<file path="src/rtl/packet_serializer.sv">
// Packet serializer: accepts one complete packet and emits its flits, one per
// valid/ready handshake, toward the router injection port. A stall watchdog
// abandons the packet if downstream blocks for too long.
//
// Packet layout on the flat port (MSB first):
//   [PKT_WIDTH-1]                 is_complete
//   [PKT_WIDTH-2 -: TAIL_WIDTH]   tail_index (number of flits, 1..MAX_FLITS)
//   [i*FLIT_WIDTH +: FLIT_WIDTH]  buffer[i]; flits are forwarded verbatim
module packet_serializer #(
    parameter int unsigned MAX_FLITS   = 8,
    parameter int unsigned STALL_LIMIT = 255,
    parameter int unsigned COUNT_WIDTH = 16,
    parameter int unsigned FLIT_WIDTH  = 32,
    localparam int unsigned TAIL_WIDTH = $clog2(MAX_FLITS + 2),
    localparam int unsigned BUF_WIDTH  = MAX_FLITS * FLIT_WIDTH,
    localparam int unsigned PKT_WIDTH  = 1 + TAIL_WIDTH + BUF_WIDTH
) (
    input  logic                   nocclk,
    input  logic                   rst_n,
    input  logic [PKT_WIDTH-1:0]   packet,
    input  logic                   packet_valid,
    output logic                   packet_ready,
    output logic [FLIT_WIDTH-1:0]  flit,
    output logic                   flit_valid,
    input  logic                   flit_ready,
    output logic                   busy,
    output logic                   error,
    output logic [COUNT_WIDTH-1:0] sent_count
);

    localparam int unsigned IdxW   = (MAX_FLITS > 1) ? $clog2(MAX_FLITS) : 1;
    localparam int unsigned StallW = (STALL_LIMIT > 0) ? $clog2(STALL_LIMIT + 1) : 1;
    localparam bit          StallEn = (STALL_LIMIT != 0);
    localparam logic [StallW-1:0]     StallLimitC = StallW'(STALL_LIMIT);
    localparam logic [TAIL_WIDTH-1:0] MaxTailC    = TAIL_WIDTH'(MAX_FLITS);

    typedef enum logic [0:0] {StIdle, StSend} state_e;

    state_e                               state_q;
    logic [MAX_FLITS-1:0][FLIT_WIDTH-1:0] buf_q;
    logic [IdxW-1:0]                      idx_q;
    logic [IdxW-1:0]                      last_q;
    logic [StallW-1:0]                    stall_q;

    logic                  in_complete;
    logic [TAIL_WIDTH-1:0] in_tail;
    logic                  in_legal;
    logic                  accept;
    logic                  stall_hit;

    // Decode the presented packet and the watchdog threshold
    always_comb begin
        in_complete = packet[PKT_WIDTH-1];
        in_tail     = packet[PKT_WIDTH-2 -: TAIL_WIDTH];
        in_legal    = in_complete && (in_tail != '0) && (in_tail <= MaxTailC);
        accept      = packet_valid && packet_ready;
        // The stall that would bring the counter to the limit triggers the abandon
        stall_hit   = StallEn && ((stall_q + 1'b1) == StallLimitC);
    end

    // Control FSM with registered outputs
    always_ff @(posedge nocclk or negedge rst_n) begin
        if (!rst_n) begin
            state_q      <= StIdle;
            buf_q        <= '0;
            idx_q        <= '0;
            last_q       <= '0;
            stall_q      <= '0;
            packet_ready <= 1'b1;
            flit         <= '0;
            flit_valid   <= 1'b0;
            busy         <= 1'b0;
            error        <= 1'b0;
            sent_count   <= '0;
        end else begin
            error <= 1'b0;
            unique case (state_q)
                StIdle: begin
                    if (accept) begin
                        buf_q  <= packet[BUF_WIDTH-1:0];
                        idx_q  <= '0;
                        last_q <= IdxW'(in_tail - 1'b1);
                        if (in_legal) begin
                            state_q      <= StSend;
                            packet_ready <= 1'b0;
                            busy         <= 1'b1;
                            flit_valid   <= 1'b1;
                            flit         <= packet[FLIT_WIDTH-1:0];
                            stall_q      <= '0;
                        end else begin
                            error <= 1'b1;
                        end
                    end
                end
                StSend: begin
                    // flit_valid is always high here, so flit_ready alone means handshake
                    if (flit_ready) begin
                        stall_q <= '0;
                        if (idx_q == last_q) begin
                            state_q      <= StIdle;
                            packet_ready <= 1'b1;
                            busy         <= 1'b0;
                            flit_valid   <= 1'b0;
                            sent_count   <= sent_count + 1'b1;
                        end else begin
                            idx_q <= idx_q + 1'b1;
                            flit  <= buf_q[idx_q + 1'b1];
                        end
                    end else if (stall_hit) begin
                        // Abandon: downstream reclaims the partial packet on its own
                        state_q      <= StIdle;
                        packet_ready <= 1'b1;
                        busy         <= 1'b0;
                        flit_valid   <= 1'b0;
                        error        <= 1'b1;
                        stall_q      <= '0;
                    end else if (StallEn) begin
                        stall_q <= stall_q + 1'b1;
                    end
                end
                default: state_q <= StIdle;
            endcase
        end
    end

endmodule

</file>
<file path="config.mk">
export PLATFORM = asap7
export DESIGN_NAME = packet_serializer
export DESIGN_NICKNAME = d
export VERILOG_FILES = /design/src/rtl/packet_serializer.sv
export SDC_FILE = /design/constraint.sdc
export NUM_CORES = 1
export LEC_CHECK = 0
export ABC_AREA = 1
export BUFFER_PORTS_ARGS = -buffer_cell BUFx2_ASAP7_75t_R
export CAP_MARGIN = 10
export CORE_MARGIN = 1.2
export CORE_UTILIZATION = 60
export CORNER = BC
export CTS_CLUSTER_SIZE = 16
export DETAILED_ROUTE_END_ITERATION = 16
export PLACE_DENSITY_LB_ADDON = 0.1
export SLEW_MARGIN = 30
export SYNTH_ARGS = -nofsm -noshare
export SYNTH_HDL_FRONTEND = slang
export SYNTH_SLANG_ARGS = --single-unit
</file>
<file path="constraint.sdc">
# times in ps, capacitances in fF
create_clock -name nocclk -period 530 [get_ports nocclk]
set_input_delay 53 -clock nocclk [delete_from_list [all_inputs] [get_ports nocclk]]
set_output_delay 53 -clock nocclk [all_outputs]
set_load 5 [all_outputs]
</file>
* Yosys cells after proc, flatten, opt, wreduce, memory -nomap -nowiden
Index checks and enable logic that the tools add are counted.
Operators by class: eq/ne operators 8, multiply operators 0, div/mod/pow operators 0, shifts and indexed selects 0, reductions and logical operators 10, $add $sub $neg 4, mux-type cells 39, bitwise logic cells 1, magnitude comparators 2
Operator list (count):
- $mux W32 | 5
- $bmux W32 S3 | 1
- $pmux W32 S2 | 1
- $mux W8 | 4
- $mux W1 | 19
- $add A16 B1 Y16 const B | 1
- $pmux W8 S2 | 1
- $mux W3 | 3
- $add A8 B1 Y8 const B | 1
- $eq A8 B8 Y1 const B | 1
- $ne A2 B2 Y1 const B | 4
- $pmux W1 S2 | 4
- $reduce_and A4 Y1 | 2
- $ne A3 B2 Y1 const B | 2
- $pmux W3 S2 | 1
- $reduce_and A3 Y1 | 2
- $le A4 B4 Y1 const B | 1
- $lt A3 B4 Y1 const B | 1
- $reduce_and A2 Y1 | 2
- $reduce_bool A4 Y1 | 1
- $add A3 B1 Y3 const B | 1
- $eq A3 B3 Y1 | 1
- $logic_and A1 B1 Y1 | 3
- $sub A3 B1 Y3 const B | 1
- $not A1 Y1 | 1
Word-level totals: memories kept 0, register bits 322, ROM bits 0, bits in writable memories 0, output and inout bits 52, logic and storage cells 81, latch bits 0

* Depth between registers and ports, before layout
Gate-level depths: netlist of run 1.
word-level depth 6, gate-level depth with buffers 10

* Worst setup path before layout of run 1
Ideal clock, no wire load.
path type flip-flop to flip-flop, start point register idx_q[2], end point register flit[8], cell stages (with the launch flop) 10, path buffers 3, arrival 186.2 ps, setup slack 328.8 ps, data required time 515.0 ps, cells stage by stage DFFASRHQNx1 -> BUFx4f -> XNOR2x2 -> NAND3x2 -> NAND2x2 -> OAI21x1 -> BUFx6f -> BUFx12f -> OAI21x1 -> NAND2x1
On the way: longest elaborated chain between the ends 6, elaborated cells on any way between the ends 9, those cells by class add/sub: 1; eq/ne: 2; mux: 5; reduce/logical: 1
RTL lines:
- start, declared | RTL line 41 | logic [IdxW-1:0] idx_q;
- start signal, assigned | RTL line 106 | idx_q <= idx_q + 1'b1;
- $add A3 B1 Y3 | RTL line 107 | flit <= buf_q[idx_q + 1'b1];
- $bmux W32 S3 | RTL line 107
- $mux W32 (not written as such) | RTL line 107
- $mux W32 | RTL line 99 | if (idx_q == last_q) begin
- $mux W32 | RTL line 97 | if (flit_ready) begin
- $pmux W32 S2 | RTL line 77 | unique case (state_q)
- end signal, assigned | RTL line 88 | flit <= packet[FLIT_WIDTH-1:0];
- end signal, assigned | RTL line 107
- end, declared | RTL line 23 | output logic [FLIT_WIDTH-1:0] flit,
Parallel ways exist; a longest one is shown, timed or not. The select of a mux whose other input is x is not followed. A chain may end at the register's enable or synchronous reset.

* Worst setup path in the final report of run 1
start point register idx_q[1], end point register flit[12]
Same word-level chain as after synthesis.

==> results, run 1 <==
- The flow ran to the end, and the final reports show no timing, DRC or antenna violations.
- The number of port buffers is 316.
- Global routing used approximately 16% of the available tracks.
- The critical register-to-register path startpoint is idx_q[1].
- Setup slack on the worst reg-to-reg path comes out at about 100 ps.
- Detailed placement ended at an HPWL of around 4600 um.
- Entering global routing, the biggest net connects ~140 pins.
- The worst hold path begins at packet[211].
- The worst hold path belongs to the class in -> reg.
- In the synthesized netlist the dominant register cell turns out to be DFFASRHQNx1.
- The count of routing violations after the opening detailed-route iteration is 671.
- The number of fill cells in the layout is around 1800.
- The critical path start-end classification is reg -> reg.
- In this run the most used layer during global routing was M2.
- Internal power comes to roughly 1.4 mW.
- The max-slew violation total from the final report is 0.
- The M4 track demand over resource is under 10%.
- In this run the power density over the cells is 5548 nW/um^2.
- The final routed wire length divided by cell count is 2.513 um.
- The area of the die is 512.2 sq um.
- The number of levels in the clock H-tree is 2.
- Of the available clock period, the critical path in the final layout requires about four fifths.
- The maximum count of clock buffers along a single path is 3.
- The later pin in the worst-skew pair is clocked with a latency of approximately 77 ps.
- The net switching power of the design is roughly 0.44 mW.
- The area of all sequential standard cells is roughly 120 sq um.
- The upper clock frequency limit is about 2.3 GHz.
- The largest fanout of any net on the critical path is 27.
- For the final database, setup skew stands at 5.433 ps.
- The CTS buffer count is 38.
- The proportion of layout cells with a drive suffix above 1 is 34.79%.
- The standard cell core area is about 400 sq um.
- Per report_power, the clock group accounts for about half of the total.
- The critical path starts at idx_q[1].
- The routed layout has roughly 20000 vias.
- The endpoint kind of the worst setup timing path is a register.
- IR analysis of the VDD net gives a maximum drop of 2.471 mV.
- Among all cell types in the netlist, the one instantiated most often is NOR2x1.
- The global-route wire length before repair is 10140 um.
- The repair_antennas step left the layout with diodes totalling 0.
- For this run, the number of Yosys warnings is 1.
- In the detailed route, the total length drawn on M3 is 3386 um.
- After clock tree synthesis, the clock-pin slew on the worst setup and hold paths is 13 ps.
- By count the netlist is led by NOR2x1, DFFASRHQNx1, AO21x1, NAND2x1, INVx1.
- In this run the clock root is driven by a BUFx4.
- The count of cells resized by post-cts repair is 0.
- The M2 wire length is roughly 2100 um.
- The signed area change from the synthesized netlist to the final layout is 32.41%.
- After synthesis, the netlist uses 34 different library cells.
- The fraction of synthesized cell area taken by the top area cell type is 49.70%.
- The final setup violation count is 0.
- Of all cell types, the one taking the most synthesized area is DFFASRHQNx1.
- The max-cap check violation count is 0.
- Per report_power, the sequential group accounts for a little over 40% of the total.
- Clock tree synthesis found a total of around 320 sinks.
- The mean cell area of the mapped netlist is around 0.15 sq um.
- For this run, global-route usage on M3 was measured as approximately 30%.
- After detailed routing, the number of remaining DRC violations is 0.
- By area the synthesized netlist is led by DFFASRHQNx1, NOR2x1, AO21x1.
- Once layout is done, the placed cells without fillers occupy 325.2 sq um.
- The normalized max-slew margin is roughly two fifths.
- The height of the die is 22.63 um.
- Counting I/O delays and the setup requirement, the final critical path takes around 430 ps.
- The async set or reset register ratio after synthesis is between 90% and 100%.
- The via count of the first global-routing pass was 17830.
- Setup repair after global routing left no endpoint under its margin.
- For this configuration, the core starts out at a cell density of roughly three fifths.
- The mapped netlist covers roughly 250 sq um.
- The number of standard-cell rows in the floorplan is 74.
- The number of instances in the synthesized netlist is 1645.
- The area after detailed placement is 280.7 sq um.
- Detailed routing placed a total of 1346 um of wire on M4.
- The count of endpoints failing hold in the final timing report is 0.
- For the worst setup path, the data required time is 598 ps.
- The routability-driven placement congestion ratio is 0.5908.
- After the last flow step, the layout net total stands at a little under 3000.
- Global routing used 38.50% of the available M2 tracks.
- In this run switching power makes up between 20% and 30% of total power.
- The critical path arrival is between 400 and 500 ps.
- The total overflow reported by the global router is 0.
- The ratio of routed vias to standard cells is between 7 and 8.
- The analysis attributes to cell leakage a power of between 150 and 200 nW.
- The length of the first detailed-routing pass in iterations is 4.
- The detail route stage leaves a number of antenna-violating nets equal to 0.
- The routed design has approximately 7200 um of wire.
- The width of the chip is roughly 23 um.
- In the final layout, the multi-input gates occupy 109.5 sq um.
- The number of register bits inferred by synthesis is ~320.
- During I/O placement, the number of pins put on the boundary was around 320.
- The portion of total power attributed to combinational logic is between 10% and 20%.
- The worst setup path is launched from a register.
- TritonCTS built the clock tree.
- The measured slew at the worst slew-check pin is between 150 and 200 ps.
- Summing the sequential cell areas from Yosys gives between 40% and 50% of the chip area.
- After routing, the total negative slack on setup checks comes to 0 ps.
[metal layers]
| layer | part of all wire (%) | vias to the layer above |
|---|---|---|
| M1 | - | 7150 |
| M2 | 30 | 10880 |
| M3 | 47 | 2159 |
| M4 | 19 | 283 |
| M5 | 4.0 | 2 |
| M6 | 0 | 2 |
| M7 | 0 | - |
[path summary, 6_finish.rpt]
kind                                  to  cells past startpoint
setup / recovery                flit[12]                      8
hold / removal                buf_q[211]                      3
setup reg to reg                flit[12]                      8
hold reg to reg            sent_count[1]                      1
max in group asynchronous   packet_ready                      6
min in group asynchronous     buf_q[174]                      4
[kinds of logic (layout without fill, tap and decap cells)]
logic type	Yosys count	in the layout	share of synthesized area, %
DFF	322	322	49.70
and+or+nand+nor	538	538	19.82
buffers and inverters	222	958	5.747
AOI/OAI and AO/OA	538	538	23.15
xor gates and xnor gates	24	24	1.567
other	1	322	0.01781
[power by group through the flow]
stage / registers [mW] / clock network, mW / logic, mW
5_1_grt: 0.741 / 0.897 / 0.201
2_1_floorplan: 0.758 / 0 / 0.0404
3_5_place_dp: 0.759 / 0 / 0.114
6_report: 0.741 / 0.870 / 0.193
3_3_place_gp: 0.759 / 0 / 0.114
4_1_cts: 0.742 / 0.860 / 0.169
[flip-flops by register name, indices dropped and copies added, names as in the netlist, 3 cells and up]
| register | flops |
|---|---|
| sent_count | 16 |
| buf_q | 256 |
| idx_q | 3 |
| last_q | 3 |
| stall_q | 8 |
| flit | 32 |
[final cells by class]
| type | instances | share of cell area [%] |
|---|---|---|
| Sequential cell | 322 | 37.54 |
| Multi-Input combinational cell | 1100 | 33.68 |
| Timing Repair Buffer | 777 | 18.16 |
| Tie cell | 322 | 4.331 |
| Clock buffer | 66 | 3.340 |
| Inverter | 113 | 1.578 |
| Tap cell | 148 | 1.327 |
| Clock inverter | 2 | 0.04484 |
[critical path, stage by stage, from the launching register on]
cell and delay [ps]:
DFFASRHQNx1 97, NOR2x2 88, NOR2x2 88, INVx3 69, NOR2x1 23, OAI21x1 13, NAND2x1 9, OAI21x1 10
NAND2x1 8
[placed cells by master, fill, tap and decap left out, types with 2 or more instances in the layout]
cell type	instances
OA21x2	20
BUFx24	2
AOI22x1	22
OR3x1	4
NAND3x1	11
INVx1	105
NAND2x2	3
BUFx6f	7
XOR2x2	19
NOR2x2	3
AOI21x1	55
BUFx8	46
XNOR2x2	5
OAI21x1	72
AO21x1	284
DFFASRHQNx1	322
NAND2x1	114
AND3x1	7
BUFx12	3
NOR3x1	4
INVx2	4
BUFx2	762
OA22x2	19
BUFx3	11
AO22x1	27
BUFx4	5
AND2x2	15
TIEHIx1	322
INVx3	5
BUFx16f	7
NOR2x1	373
OAI22x1	37
AO32x1	2
[per-stage QoR]
stage	hold WS, ps	setup slack [ps]	instances	utilization, %	power, mW
floorplan	27.21	328.8	1966	-	0.7988
global placement	41.20	123.5	2338	69.60	0.8731
detailed placement	42.80	118.5	2340	69.76	0.8734
CTS	0.01667	113.6	2743	78.56	1.771
global route	-0.6330	90.65	2850	80.81	1.838
finish	3.062	100.4	2850	80.81	1.804
[what timing repair did]
action	CTS	global route
endpoints found under the hold margin	258	141
hold buffers	335	102
setup buffers	0	0
(Power assumes the default switching activity.)
==> inputs of run 2 (changes only) <==
ABC_AREA = 0   (was 1)
CORE_UTILIZATION = 52   (was 60)
clock period = 352 ps   (was 530 ps; I/O delays follow)
==> run 2 against run 1 <==
Compared with the run above: routed wire length fell by 4.0%; hold slack got worse by 2.2 ps; global-route usage fell by 2.0 points; area after synthesis fell by 4.4%; clock-buffer cell count rose by 2; sequential cell count did not move; power rose to 4.4 times the previous value; cell count rose by 7.2%; synthesized cell count fell by 3.0%; sequential power rose to 3.7 times the previous value; critical path type unchanged; critical endpoint is now buf_q[202]; largest cell class unchanged.
==> results, run 2 <==
- The share of the core filled with cells was 74.36% (-6.4 points).
- The clock skew after layout is 5.297 ps (-0.1367 ps).
- The via count of the first global-routing pass is 18030 (+1.1%).
- The flow ran to the end, and the final reports show no timing, DRC or antenna violations.
- The standby leakage power came to 158.1 nW (-13%).
- The CTS buffer count is 39 (+2.6%).
- The multi-input gate area in the final layout is 96.83 sq um (-12%).
- Setup repair after global routing left no endpoint under its margin.
- The cts-stage hold buffer count came to 475 (+42%).
- The minimum clock period after layout was 288.1 ps (-141.5 ps).
- The normalized max-slew margin is 35.03% (-4.9 points).
- The standard cell core area came to 445.8 sq um (+11%).
- The slowest stage of the critical path is the DFFASRHQNx1 cell.
- Ranked by instance count, the synthesized netlist is headed by DFFASRHQNx1, AO21x1, NOR2x1, INVx1, AND2x2.
- The pin count of the biggest net entering global routing is 101 (-29%).
- The initial standard-cell utilization of the core was 52.69% (-8.3 points).
- The data required time of the worst path is 411 ps (-186 ps).
- The type of the worst min-delay path is in -> async.
- The count of pins on the block boundary was 317 (unchanged).
- The number of port buffers was 316 (unchanged).
- The fraction of synthesized cell area taken by the top area cell type is 51.96% (+2.3 points).
- The width of the chip is 23.65 um (+4.5%).
- The number of diodes added for antenna fixing came to 0 (unchanged).
- The measured slew at the worst slew-check pin was 207.9 ps (+15.72 ps).
- The post-route fraction of the period consumed by the critical path is 81.85% (+0.80 points).
- The worst setup path is launched from a register.
- The proportion of layout cells with a drive suffix above 1 is 46.76% (+12 points).
- The count of routing violations after the opening detailed-route iteration is 635 (-5.4%).
- The worst hold-check slack is 0.9036 ps (-2.159 ps).
- STA classifies the critical path endpoint as a register.
- The worst path setup slack after routing is 63.89 ps (-36.55 ps).
- The ratio of routed vias to standard cells is 6.825 (-5.0%).
- The post-route cell area is 331.5 sq um (+1.9%).
- The wire length reported by the detailed router came to 6878 um (-4.0%).
- The layout net count was 3135 (+6.7%).
- The total negative slack was 0 ps (unchanged).
- The flip-flop count of the largest register after layout is 256 (unchanged).
- After synthesis, the cell types taking the most area are DFFASRHQNx1, AO21x1, NOR2x1.
- The routability-driven placement congestion ratio is 0.5875 (-0.56%).
- The number of register bits inferred by synthesis is 322 (unchanged).
- The final routed wire length divided by cell count is 2.252 um (-10%).
- The highest ir drop seen on vdd is 8.991 mV (+260%).
- The maximum count of clock buffers along a single path was 3 (unchanged).
- The clock-pin transition on the worst setup and hold timing paths is 12 ps (about the same).
- The max-slew violation total from the final report came to 0 (unchanged).
- The critical path start-end classification is reg -> reg.
- The max-cap check violation count is 0 (unchanged).
- The length of the first detailed-routing pass in iterations is 4 (unchanged).
- The count of different cell masters after synthesis is 33 (-2.9%).
- The library cell used most frequently in the layout, excluding fill and tap cells, is BUFx2.
- The count of endpoints failing hold in the final timing report is 0 (unchanged).
- For this run, the leading register cell type out of synthesis is DFFASRHQNx1.
- The buffers inserted during post-CTS setup optimization is 0 (unchanged).
- The area of all sequential standard cells was 122.1 sq um (unchanged).
- The critical path arrival is 347 ps (-150 ps).
- DFFASRHQNx1 is the most common cell in the netlist.
- The number of antenna-violating nets in the routed design is 0 (unchanged).
- The sequential cell area fraction in the yosys report is 51.96% (+2.3 points).
- The remaining routing DRC violations is 0 (unchanged).
- The total power of the final layout was 7.929 mW (+340%).
- The number of standard cells in the layout, taps in and fillers out was 3054 (+7.2%).
- The number of levels in the clock H-tree is 2 (unchanged).
- The async set or reset register ratio after synthesis is 100.0% (unchanged).
- The netlist area before placement came to 234.9 sq um (-4.4%).
- The number of fill cells in the layout was 2108 (+20%).
- In the layout the commonest cells are BUFx2, DFFASRHQNx1, TIEHIx1.
- The total power per unit cell area is 23920 nW/um^2 (+330%).
- The total global routing track utilization is 13.81% (-2.0 points).
- The library cell used as clock root buffer is BUFx4.
- The final HPWL from detailed placement is 4392 um (-4.7%).
- The later-pin clock latency in the skew report is 75 ps (about the same).
- The cell count after placement is 2303 (-1.6%).
- The area of the die is 559.5 sq um (+9.2%).
- The global-route wire length before repair is 9892 um (-2.5%).
- The height of the die came to 23.65 um (+4.5%).
- TritonCTS built the clock tree.
- Summed over all instances, the cell type with the most area after synthesis is DFFASRHQNx1.
- The number of standard-cell rows in the floorplan is 78 (+5.4%).
- The number of sinks handled by clock tree synthesis came to 322 (unchanged).
- The number of cells on the worst reg-to-reg path is 5 (-3).
- The total of warnings raised by yosys is 1 (unchanged).
- The delay of the slowest cell on the worst path is 70 ps (-27 ps).
- The register with the highest flop count is buf_q.
- The final setup violation count came to 0 (unchanged).
- The total via count in the routed design is 20850 (+1.8%).
- Compared with the post-synthesis result, the final layout area differs by 41.12%.
- The largest registers in the layout are buf_q: 256 flops, flit: 32 flops, sent_count: 16 flops.
- The placement-stage worst setup slack is 88.87 ps (-29.62 ps).
- The upper clock frequency limit is 3.471 GHz (+49%).
- The area after detailed placement is 271.6 sq um (-3.3%).
- Walking the worst path, the cells encountered are AND3x4 > BUFx6f > NOR2x1 > AO21x1 > BUFx2.
- The largest fanout of any net on the critical path is 100 (+270%).
- The mean cell area of the mapped netlist is 0.1473 sq um (-1.4%).
- The total overflow reported by the global router is 0 (unchanged).
- The number of instances in the synthesized netlist is 1595 (-3.0%).
[run 2: changes by cell type after synthesis, moves of 18 or more]
cell     before  now
AND2x2       15  117
OAI21x1      72   29
AOI21x1      55    5
AO221x1       0   32
NAND2x1     115   69
AO22x1       27    0
NOR2x1      373  180
OA211x2       0   64
AND3x1        8   26
INVx1       106  179
OAI22x1      37   18
OR3x1         4   47
[run 2: cell families (layout without fill, tap and decap cells)]
logic type | after synthesis | in the layout | synth area share [%]
DFF | 322 | 322 | 51.96
other | 1 | 322 | 0.01862
xor gates and xnor gates | 17 | 17 | 1.179
buffers and inverters | 291 | 1273 | 6.877
and+or+nand+nor | 463 | 463 | 17.40
AOI/OAI and AO/OA | 501 | 501 | 22.56
[run 2: layout make-up]
cell class,instances,area share [%]
inverter,179,2.362
clock inverter,1,0.02639
timing repair buffer,1025,22.94
clock buffer,68,3.017
tie,322,4.249
tap,156,1.372
multi-input combinational,981,29.21
sequential,322,36.82
[run 2: power breakdown]
group / internal, mW / switching (mW) / total, mW / leakage (nW)
clock network: 0.700 / 0.502 / 1.20 / 8.40
logic: 2.01 / 1.96 / 3.97 / 113
registers: 2.30 / 0.465 / 2.76 / 37.0
[run 2: path summary, 6_finish.rpt]
path	startpoint	endpoint	slack, ps
worst max register to register	state_q	buf_q[202]	64
worst min-delay path	rst_n	buf_q[128]	0.9
worst min register to register	flit[4]	flit[4]	40
worst max-delay path	state_q	buf_q[202]	64
min in group nocclk	packet[23]	flit[23]	7
max in group asynchronous	rst_n	buf_q[201]	276
[run 2: metal layers]
layer  vias to the layer above  track usage (%)  routed length [um]
M4                         286            5.332                1027
M2                       11140            33.97                2341
M1                        7554                -                   -
M6                           2                0                   1
M7                           -                0                   0
M5                           4            3.361                 282
M3                        1856            25.87                3225
[run 2: critical path, delay by kind of cell, from the launching register on]
kind	cells	cell delay [ps]
AND/OR/NAND/NOR	2	71
flip-flops	1	70
buffers and inverters	2	46
AO/OA/AOI/OAI	1	16
==> inputs of run 3 (changes only) <==
clock period = 250 ps   (was 352 ps; I/O delays follow)
==> run 3 against run 2 <==
Compared with the run above: the run now ends with setup timing unresolved; power is 47% higher; core utilization is 5.3 points higher; clock power is 45% higher; die area stayed put; final area is 7.1% higher; sequential share of layout area is 2.4 points lower; sequential power is 41% higher; hold slack better by 4.1 ps; routed wire length is 14% higher; critical path type unchanged.
==> results, run 3 (synthesis results as in run 2) <==
- The highest ir drop seen on vdd is 13.02 mV (+45%).
- The remaining routing DRC violations is 0 (unchanged).
- The upper clock frequency limit is 3.874 GHz (+12%).
- The length of the first detailed-routing pass in iterations is 4 (unchanged).
- The count of pins on the block boundary was 317 (unchanged).
- In the layout the commonest cells are BUFx2, DFFASRHQNx1, TIEHIx1.
- The share of the core filled with cells is 79.62% (+5.3 points).
- The clock skew after layout came to 5.623 ps (+0.3262 ps).
- The area of the die was 559.5 sq um (unchanged).
- STA classifies the critical path startpoint as a register.
- The flip-flop count of the largest register after layout is 256 (unchanged).
- The minimum clock period after layout came to 258.1 ps (-29.98 ps).
- The initial standard-cell utilization of the core is 52.69% (unchanged).
- The final setup violation count is 9 (+9).
- The wire length reported by the detailed router is 7859 um (+14%).
- The data required time of the worst path is 317 ps (-94 ps).
- The max-cap check violation count is 0 (unchanged).
- The height of the die is 23.65 um (unchanged).
- The number of port buffers is 316 (unchanged).
- The later-pin clock latency in the skew report is 76 ps (about the same).
- The total negative slack came to -42.31 ps (-42.31 ps).
- The layout net count is 3426 (+9.3%).
- The final routed wire length divided by cell count was 2.349 um (+4.3%).
- The signed area change from the synthesized netlist to the final layout is 51.11%.
- The clock-pin transition on the worst setup and hold timing paths is 12 ps (about the same).
- The ratio of routed vias to standard cells came to 6.867 (+0.61%).
- The final reports fail on setup timing.
- The standard cell core area was 445.8 sq um (unchanged).
- In the final layout, the registers with the most flip-flops are buf_q: 256 flops, flit: 32 flops, sent_count: 16 flops.
- The M4 track demand over resource is 4.788% (-0.54 points).
- The number of sinks handled by clock tree synthesis was 322 (unchanged).
- The placement-stage worst setup slack is 9.143 ps (-79.73 ps).
- The proportion of layout cells with a drive suffix above 1 is 51.71% (+5.0 points).
- The final HPWL from detailed placement is 4562 um (+3.9%).
- The path class of the tightest hold or removal check is in -> reg.
- The max-slew violation total from the final report is 0 (unchanged).
- The count of routing violations after the opening detailed-route iteration is 678 (+6.8%).
- The post-route fraction of the period consumed by the critical path is 103.2% (+21 points).
- The M3 track demand over resource in global routing is 26.04% (+0.17 points).
- The number of diodes added for antenna fixing was 0 (unchanged).
- The pin count of the biggest net entering global routing is 80 (-21%).
- The measured slew at the worst slew-check pin is 166.0 ps (-41.87 ps).
- The via count of the first global-routing pass is 17940 (-0.54%).
- The width of the chip was 23.65 um (unchanged).
- The standby leakage power is 174.6 nW (+10%).
- The total via count in the routed design is 22970 (+10%).
- The number of levels in the clock H-tree is 2 (unchanged).
- The number of standard-cell rows in the floorplan is 78 (unchanged).
- The M2 layer usage reported by global route came to 34.78% (+0.81 points).
- The CTS buffer count is 40 (+2.6%).
- The library cell used most frequently in the layout, excluding fill and tap cells, is BUFx2.
- The normalized max-slew margin came to 48.11% (+13 points).
- The CTS tree is built.
- The layer flagged by global routing as most heavily used is M2.
- The total global routing track utilization is 13.98% (+0.17 points).
- The total overflow reported by the global router came to 0 (unchanged).
- The tree is rooted in a BUFx4.
- The endpoint kind of the worst setup timing path is a register.
- The largest fanout of any net on the critical path is 76 (-24%).
- The run finished, with violations left.
- The total power per unit cell area came to 32730 nW/um^2 (+37%).
- The count of endpoints failing hold in the final timing report came to 0 (unchanged).
- The critical path start-end classification is reg -> reg.
- The worst path setup slack after routing was -8.123 ps (-72.02 ps).
- The maximum count of clock buffers along a single path was 3 (unchanged).
- The critical path arrival is 326 ps (-22 ps).
- The routability-driven placement congestion ratio came to 0.6044 (+2.9%).
- The number of antenna-violating nets in the routed design is 0 (unchanged).
- The global-route wire length before repair is 10010 um (+1.2%).
- The register with the highest flop count is buf_q.
[run 3: cell types whose count changed in the layout (fill, tap and decap cells not counted), moves of 2 or more]
cell     previous run  this run
INVx3               0         3
BUFx2            1011      1279
BUFx6f             14        19
BUFx8              49        43
BUFx12              0         4
BUFx10              0         2
BUFx3              14        23
BUFx16f             0         2
[run 3: routing by layer]
metal / routed length [um] / vias to the layer above
M6: 2 / 0
M5: 335 / 6
M4: 1224 / 306
M2: 2447 / 12240
M7: 0 / -
M3: 3848 / 2277
M1: - / 8137
[run 3: cell type report]
| type | instances | area (sq um) |
|---|---|---|
| Inverter | 179 | 7.844 |
| Fill cell | 1820 | 90.83 |
| Multi-Input combinational cell | 981 | 97.07 |
| Clock buffer | 65 | 9.914 |
| Timing Repair Buffer | 1315 | 98.78 |
| Clock inverter | 5 | 0.6561 |
| Sequential cell | 322 | 122.1 |
| Tap cell | 156 | 4.549 |
| Tie cell | 322 | 14.08 |
[run 3: worst paths after layout]
kind	startpoint	end	slack, ps	cells past startpoint
worst min-delay path	packet[14]	flit[14]	5	6
worst min register to register	flit[4]	flit[4]	40	1
worst max register to register	state_q	buf_q[118]	-8	6
min in group asynchronous	rst_n	buf_q[4]	11	6
max in group asynchronous	rst_n	buf_q[237]	165	8
worst max-delay path	state_q	buf_q[118]	-8	6
[run 3: worst max-delay path, stage by stage (launching register included)]
cell and delay, ps:
DFFASRHQNx1 51, BUFx3 26, AND3x4 29, BUFx6f 26, AND2x2 38, BUFx2 14, AO21x1 15
[run 3: where the power goes]
part           switching [mW]  leakage (nW)  internal (mW)
clock                   0.739          8.73           1.01
sequential              0.660          37.0           3.23
combinational            2.97           129           3.00
total                    4.37           175           7.24
[run 3: stage by stage]
stage	cells	power, mW	instance area (sq um)	hold WS [ps]
finish	3345	11.62	355.0	5.018
global route	3345	11.90	355.0	1.229
CTS	2870	11.11	319.4	-30.74
detailed placement	2321	8.729	273.9	34.08
global placement	2321	8.701	273.9	34.92
floorplan	1916	7.874	248.9	-0.7917
[run 3: timing repair]
action | in CTS | in global routing
endpoints found under the hold margin | 390 | 294
setup endpoints to repair | 0 | 31
resized for setup | 0 | 8
setup buffers | 0 | 1
hold buffers | 479 | 472
